### src/rtl/byte_packer.sv
// Byte-to-word packer: four bytes in over valid/ready, one 32-bit word out.
// First byte lands in [31:24]; the fourth byte completes the word.
module byte_packer (
   input  logic        clk,
   input  logic        reset,
   input  logic [7:0]  in_data,
   input  logic        in_valid,
   output logic        in_ready,
   output logic [31:0] out_data,
   output logic        out_valid,
   input  logic        out_ready,
   output logic [1:0]  count
);

   typedef enum logic [1:0] {
      FILL0 = 2'd0,
      FILL1 = 2'd1,
      FILL2 = 2'd2,
      FILL3 = 2'd3
   } state_e;

   state_e      state_q;
   logic [23:0] asm_q;
   logic [31:0] data_q;
   logic        valid_q;

   logic        in_fire;
   logic        out_fire;

   // Only the completing byte can be blocked by a pending word.
   assign in_ready = (state_q != FILL3) || !valid_q || out_ready;
   assign in_fire  = in_valid && in_ready;
   assign out_fire = valid_q && out_ready;

   always_ff @(posedge clk or posedge reset) begin
      if (reset) begin
         state_q <= FILL0;
         asm_q   <= 24'h00_0000;
         data_q  <= 32'h0000_0000;
         valid_q <= 1'b0;
      end else begin
         if (out_fire) begin
            valid_q <= 1'b0;
         end
         if (in_fire) begin
            unique case (state_q)
               FILL0: begin
                  asm_q[23:16] <= in_data;
                  state_q      <= FILL1;
               end
               FILL1: begin
                  asm_q[15:8] <= in_data;
                  state_q     <= FILL2;
               end
               FILL2: begin
                  asm_q[7:0] <= in_data;
                  state_q    <= FILL3;
               end
               FILL3: begin
                  // Overrides the drain above when both happen together.
                  data_q  <= {asm_q, in_data};
                  valid_q <= 1'b1;
                  state_q <= FILL0;
               end
               default: state_q <= FILL0;
            endcase
         end
      end
   end

   assign out_data  = data_q;
   assign out_valid = valid_q;
   assign count     = state_q;

endmodule
### config.mk
export PLATFORM = ihp-sg13g2
export DESIGN_NAME = byte_packer
export DESIGN_NICKNAME = d
export VERILOG_FILES = /design/src/rtl/byte_packer.sv
export SDC_FILE = /design/constraint.sdc
export NUM_CORES = 1
export LEC_CHECK = 0
export ABC_AREA = 0
export BUFFER_PORTS_ARGS = -buffer_cell sg13g2_buf_4
export CORE_ASPECT_RATIO = 0.9
export CORE_MARGIN = 20
export CORE_UTILIZATION = 50
export CTS_CLUSTER_SIZE = 4
export DETAILED_ROUTE_END_ITERATION = 7
export PLACE_DENSITY = 0.77
export SYNTH_ARGS = -nofsm -noshare
export SYNTH_HDL_FRONTEND = slang
export SYNTH_SLANG_ARGS = --single-unit
### constraint.sdc
create_clock -name clk -period 1.6 [get_ports clk]
set_input_delay 0 -clock clk [delete_from_list [all_inputs] [get_ports clk]]
set_output_delay 0 -clock clk [all_outputs]
set_load 0.03 [all_outputs]
Yosys cells after proc, flatten, opt, wreduce, memory -nomap -nowiden
Index checks and enable logic that the tools add are counted.
- output and inout bits: 36
- register bits after elaboration: 59
- bits of input ports: 12
- word-level logic and storage cells: 24
- muxes and demuxes: 4
- eq/ne operators: 4
- reductions and logical operators: 10
- operators by type and width (operator ; count):
    $pmux 2 s4 ; 1
    $reduce_and 2->1 ; 4
    $eq 2x2->1 const B ; 2
    $mux 1 ; 3
    $eq 2x1->1 const B ; 1
    $logic_and 1x1->1 ; 2
    $logic_not 2->1 ; 1
    $logic_or 1x1->1 ; 2
    $ne 2x2->1 const B ; 1
    $logic_not 1->1 ; 1

Logic depth before layout (Yosys ltp)
Gate-level depths: netlist of run 1.
- word-level depth: 5
- gate-level depth with buffers: 5
- gate-level depth less buffers: 3

Least setup slack after synthesis of run 1
OpenSTA, ideal clock, no wires.
- path kind: register to register
- from: reg state_q[0], in the netlist count[0]
- to: reg data_q[0], in the netlist out_data[0]
- buffers on the path: 2
- setup slack: 589 ps
- arrival time: 888 ps
- library setup time: 122 ps
- stages on the path, launching flop included: 6
- clock period less this slack: 1011 ps
- required time: 1478 ps
- cell sequence: dfrbpq_1 > and2_1 > and3_1 > buf_8 > buf_16 > mux2_1
- longest elaborated chain between the ends: 5
- elaborated cells on any way between the ends: 6
- those cells by class: eq/ne (2); reduce/logical (4)
- RTL lines (what ; RTL line ; RTL):
    start, declared ; 22 ; state_e state_q;
    start signal, assigned ; 37 ; state_q <= FILL0;
    start signal, assigned ; 49 ; state_q <= FILL1;
    start signal, assigned ; 53 ; state_q <= FILL2;
    $ne 2x2->1 ; 31 ; assign in_ready = (state_q != FILL3) || !valid_q || out_ready;
    $logic_or 1x1->1 (2 in series) ; 31 ;
    $logic_and 1x1->1 ; 32 ; assign in_fire = in_valid && in_ready;
    $reduce_and 2->1 (no source line) (*) ; - ;
    end signal, assigned ; 61 ; data_q <= {asm_q, in_data};
    end, declared ; 24 ; logic [31:0] data_q;
Every way passes the cells marked *; elsewhere a longest branch is shown, timed or not.
A chain may end at the register's enable or synchronous reset.

Worst setup path after layout of run 1
- from: reg state_q[0], in the netlist count[0]
- to: reg data_q[13], in the netlist out_data[13]
Same word-level chain as after synthesis.

==> impl_metrics.toml, run 1 <==
[pwr]
power_frac_seq = 0.541
power_leakage_uw = 0.215
p_int_uw = 4650
powerDensity_nw_per_um2 = 1110
switching_share = 0.231
max-vdd-ir-drop_mv = 7.07
pwr-share-clk = 0.193
p_sw_uw = 1400
pwr-share-comb = 0.266

[logic_synthesis]
yosys-top-cells-area = "dfrbpq_1 68%, mux2_1 23%, buf_16 3.2%"
yosysWarnings = 1
synth_cell_types = 18
yosysTopAreaCell = "dfrbpq_1"
syn_area_sq_um = 4230
synth-seq-area-share = 0.683
synth_top_cell_area_share = 0.683
synth-seq-cells = 59
syn_area_per_cell_sq_um = 31.1
synthesis.nets = 148
syn_inst = 136

[route]
drcViolationCount = 0
firstDrtPassIters = 4
wl_um = 6640
vias = 1311
drt_iter0_drc = 30
via_per_inst = 5.80
wire_per_inst_um = 29.4
ant_nets = 0

[timing]
hold_ws_ns = 0.0176
setup_tns_ns = 0
setup_viol = 0
period_minus_slack_ns = 1.22
worst_pin_slew_ns = 0.474
slew-limit-headroom = 0.811
period_share = 0.763
finalMaxSlewViolations = 0
max_clock_freq_mhz = 819
final_hold_viol_count = 0
rsz0062_at_grt = "no"
fin_skew_ns = 0.00173
drv_fanout = 1

[floorplanning]
fp-row-count = 22
core_area_sq_um = 8020
die_area_sq_um = 17400
taps = 0
io_pins = 48
fp.dieH_um = 127
start_util = 0.527
die_w_um = 137

[critical_path]
r2r-end = "out_data[13]"
crit_slowest_cell = "buf_1"
reg2regPathDepth = 4
r2r_setup_slack_ns = 0.38
endpoint_kind = "flip-flop"
crit_chain = "and2_1 > and3_1 > buf_1 > mux2_1"
crit_buf_inv = 1
crit_family = "simple AND/OR/NAND/NOR gates"
cp_max_fo = 8
criticalPathCategory = "flip-flop to flip-flop"
timing.rr.start = "count[0]"
critPathMaxStageDelay_ns = 0.26
critPathRequiredTime_ns = 1.80
worst_ep_arrival_time_ns = 1.43
startpoint_type = "flip-flop"

[clock_tree]
h-tree-depth = 4
max-clock-path-buffers = 2
clock_sinks = 59
clock_latency_ns = 0.32
cts.reportedPaths.clkPinSlew_ns = 0.03
cts_resized = 0
cts-root-buf = "buf_4"
cts_setup_buffers = 0
postCtsHoldBufs = 10
cts_inserted_buffers = 17
cts_tree = "built"

[run_status]
violations = "fanout limit"
status = "finished with violations"

[layout]
layout_commonest_cell = "dfrbpq_1"
area_growth_pct = 28.7
diodes = 0
layout_common_cells = "59 x dfrbpq_1, 53 x mux2_1, 48 x buf_4"
fin_nets = 235
final_layout_size_suffix_gt1_frac = 0.314

[grt]
grt_pass1_vias = 1505
antenna_found_initial = 0
grt_max_degree = 17
grt_overflow = 0
grt_usage = 0.0560
grt_first_pass_wirelength_um = 10300

[min_path]
hold_path.class = "input port to async pin"

[place]
port_buffers = 47
gp_congestion = 0.529
dp_hpwl_um = 4940

[run]
drv_cap = 0
logic make-up after synthesis:
| group | synth area share |
|---|---|
| flip-flops | 0.683 |
| AO/OA/AOI/OAI | 0.00644 |
| multiplexers | 0.242 |
| AND/OR/NAND/NOR | 0.0253 |
| buffers and inverters | 0.0433 |
stage by stage:
| stage | power (uW) | setup slack, ns | area, sq um | std cells | utilization |
|---|---|---|---|---|---|
| after floorplan | 4270 | 0.357 | 4230 | 136 | - |
| after global placement | 4870 | 0.434 | 4860 | 194 | 0.606 |
| after detailed placement | 4920 | 0.381 | 4860 | 194 | 0.606 |
| after CTS | 6110 | 0.370 | 5450 | 226 | 0.679 |
| after global routing | 6290 | 0.284 | 5450 | 226 | 0.679 |
| final | 6050 | 0.379 | 5450 | 226 | 0.679 |
synthesized netlist by cell type:
master	count
dfrbpq_1	59
nand3b_1	1
nor2_2	1
nor2_1	1
nand2b_2	1
buf_8	1
o21ai_1	1
mux2_2	3
and2_1	1
or2_1	1
buf_16	3
nor3_2	1
inv_1	3
buf_1	1
nand2_1	2
mux2_1	53
and3_1	1
a21oi_1	2
flip-flops by register name, summed over array words and instances, names as in the netlist:
| register | cells |
|---|---|
| out_valid | 1 |
| count | 2 |
| out_data | 32 |
| asm_q | 24 |
worst register-to-register path, stage by stage (launching register included):
cell and delay [ns]:
dfrbpq_1 0.25, and2_1 0.13, and3_1 0.24, buf_1 0.26
mux2_1 0.22
worst max-delay path by stage:
stage | from | to | slack [ns] | depth (start not counted)
CTS | count[0] | out_data[29] | 0.37 | 4
global placement | count[0] | out_data[20] | 0.43 | 4
finish | count[0] | out_data[13] | 0.38 | 4
detailed placement | count[0] | out_data[13] | 0.38 | 4
global route | count[0] | out_data[29] | 0.28 | 4
floorplan | reset | asm_q[0] | 0.36 | 1
layer usage:
| metal | share of wire | global-route usage | wire length, um | vias to the layer above |
|---|---|---|---|---|
| Metal2 | 0.51 | 0.132 | 3410 | 587 |
| Metal5 | 0.0011 | 0 | 7 | - |
| Metal4 | 0.0038 | 0 | 25 | 2 |
| Metal3 | 0.48 | 0.0966 | 3190 | 13 |
| Metal1 | - | - | - | 709 |
layout make-up:
type                       instances  area, sq um
multi-input combinational         69         1160
timing repair buffer              73          963
clock buffer                      17          392
clock inverter                     5         27.2
fill                             332         2580
inverter                           3         16.3
sequential                        59         2890
power groups by stage:
| stage | sequential, uW | clock (uW) | combinational, uW |
|---|---|---|---|
| global placement | 3270 | 0 | 1600 |
| floorplan | 3600 | 0 | 669 |
| global route | 3330 | 1240 | 1710 |
| finish | 3270 | 1170 | 1610 |
| CTS | 3280 | 1180 | 1640 |
| detailed placement | 3300 | 0 | 1620 |
(Power assumes the default switching activity.)
==> inputs of run 2 (changes only) <==
--- a/config.mk
+++ b/config.mk
@@ -9,10 +9,10 @@
 export BUFFER_PORTS_ARGS = -buffer_cell sg13g2_buf_4
 export CORE_ASPECT_RATIO = 0.9
 export CORE_MARGIN = 20
-export CORE_UTILIZATION = 50
+export CORE_UTILIZATION = 49
 export CTS_CLUSTER_SIZE = 4
 export DETAILED_ROUTE_END_ITERATION = 7
-export PLACE_DENSITY = 0.77
+export PLACE_DENSITY = 0.78
 export SYNTH_ARGS = -nofsm -noshare
 export SYNTH_HDL_FRONTEND = slang
 export SYNTH_SLANG_ARGS = --single-unit
==> constraint.sdc (replaced) <==
create_clock -name clk -period 1.1 [get_ports clk]
set_input_delay 0 -clock clk [delete_from_list [all_inputs] [get_ports clk]]
set_output_delay 0 -clock clk [all_outputs]
set_load 0.03 [all_outputs]
==> run 2 against run 1 <==
  * The run still ends with fanout limit unresolved
  * Setup slack got worse by 0.29 ns
  * Count of clock-buffer cells in the layout unchanged
  * Sequential cell count unchanged
  * Critical path depth increased by 1
  * Hold slack improved by 0.23 ns
  * Largest cell class unchanged
  * Largest power group unchanged
  * Highest routed layer is now Metal4
==> impl_metrics.toml, run 2 (synthesis results as in run 1) <==
[run_status]
status = "finished with violations"
violations = "fanout limit"

[timing]
setup_viol = 0
slew-limit-headroom = 0.890
final.setup.worst_slack_ns = 0.0855
worst_pin_slew_ns = 0.276
drv_fanout = 1
finalMaxSlewViolations = 0
final_hold_viol_count = 0
hold_ws_ns = 0.244
period_share = 0.922
max_clock_freq_mhz = 986
setup_tns_ns = 0
period_minus_slack_ns = 1.01
rsz0062_at_grt = "no"
fin_skew_ns = 0.00309

[floorplanning]
core_area_sq_um = 8100
taps = 0
fp-row-count = 22
fp.dieH_um = 128
die_w_um = 138
die_area_sq_um = 17700
start_util = 0.522
io_pins = 48

[critical_path]
critPathMaxStageDelay_ns = 0.22
crit_chain = "and2_1 > and3_1 > buf_2 > buf_8 > mux2_2"
endpoint_kind = "flip-flop"
critPathRequiredTime_ns = 1.30
r2r-end = "out_data[4]"
cp_max_fo = 8
reg2regPathDepth = 5
startpoint_type = "flip-flop"
worst_ep_arrival_time_ns = 1.22
crit_slowest_cell = "dfrbpq_2"
criticalPathCategory = "flip-flop to flip-flop"
crit_buf_inv = 2
r2r_setup_slack_ns = 0.09
timing.rr.start = "count[0]"
crit_family = "simple AND/OR/NAND/NOR gates"

[clock_tree]
max-clock-path-buffers = 2
cts_tree = "built"
clock_latency_ns = 0.32
cts_inserted_buffers = 17
cts-root-buf = "buf_4"
h-tree-depth = 4
cts.reportedPaths.clkPinSlew_ns = 0.03
clock_sinks = 59

[min_path]
holdPathEnd = "count[0]"
hold_start = "in_valid"
hold_path.class = "input port to flip-flop"
min_path_cells = 4

[layout]
fin_nets = 238
diodes = 0
layout_common_cells = "58 x dfrbpq_1, 53 x mux2_1, 52 x buf_4"
final_core_util = 0.684
layout_commonest_cell = "dfrbpq_1"
area_growth_pct = 31.1
largest_reg_flops = 32
final_layout_size_suffix_gt1_frac = 0.354

[route]
via_per_inst = 5.79
drt_iter0_drc = 61
wl_metal4_um = 63
wl_um = 6890
firstDrtPassIters = 4
dr_wl_metal3_um = 3250
wire_per_inst_um = 30.1
drcViolationCount = 0
ant_nets = 0
vias = 1327
wl_metal2_um = 3570

[grt]
grt_overflow = 0
grt_max_degree = 17
grt_usage = 0.0592
antenna_found_initial = 0
grt_pass1_vias = 1537
grt_first_pass_wirelength_um = 11100

[run]
drv_cap = 0

[pwr]
p_total_uw = 8880
max-vdd-ir-drop_mv = 8.67
power_leakage_uw = 0.214
powerDensity_nw_per_um2 = 1600

[place]
gp_congestion = 0.560
dp_slack_ns = 0.0119
port_buffers = 47
dp_hpwl_um = 5210
## run 2: changes by cell type in the layout (fill, tap and decap cells not counted), sizes merged
cell / before / now
buf: 80 / 82
dlygate4sd3: 10 / 11
## run 2: area by class of cell
class	count	area (sq um)
inverters	3	18.1
fillers	340	2560
clock inverters	5	27.2
multi-input cells	69	1160
flip-flops and latches	59	2890
clock buffers	17	392
repair buffers	76	1060
## run 2: timing repair
| item | in CTS | in global routing |
|---|---|---|
| setup buffers | 0 | 1 |
| setup endpoints to repair | 0 | 27 |
| resized for setup | 0 | 3 |
| endpoints found under the hold margin | 37 | 0 |
| hold buffers | 11 | 0 |
## run 2: through the flow
| step | instances | cell area, sq um |
|---|---|---|
| after floorplan | 136 | 4230 |
| after global placement | 195 | 4920 |
| after detailed placement | 195 | 4920 |
| after CTS | 228 | 5520 |
| after global routing | 229 | 5540 |
| final | 229 | 5540 |
## run 2: routing by layer
layer   part of all wire  vias to the layer above  GRT usage
Metal5                 0                        -          0
Metal1                 -                      713          -
Metal2              0.52                      601      0.145
Metal3              0.47                       13     0.0985
Metal4            0.0092                        0          0
## run 2: worst max-delay path by stage
stage | from | end | cells past startpoint | slack [ns]
after CTS | count[0] | out_data[8] | 5 | 0.002
after global routing | count[0] | out_data[6] | 5 | 0.03
final | count[0] | out_data[4] | 5 | 0.09
after floorplan | count[0] | out_data[0] | 5 | 0.09
after global placement | count[0] | out_data[7] | 5 | 0.07
after detailed placement | count[0] | out_data[6] | 5 | 0.01
## run 2: power by group
| part | internal, uW | total [uW] | switching, uW |
|---|---|---|---|
| clock network | 1100 | 1690 | 590 |
| registers | 4360 | 4770 | 412 |
| logic | 1350 | 2420 | 1060 |
## run 2: worst register-to-register path: cells and delay by family (launching register included)
kind | cells | stage delay [ns]
multiplexers | 1 | 0.17
flip-flops | 1 | 0.22
AND/OR/NAND/NOR | 2 | 0.27
buffers and inverters | 2 | 0.24
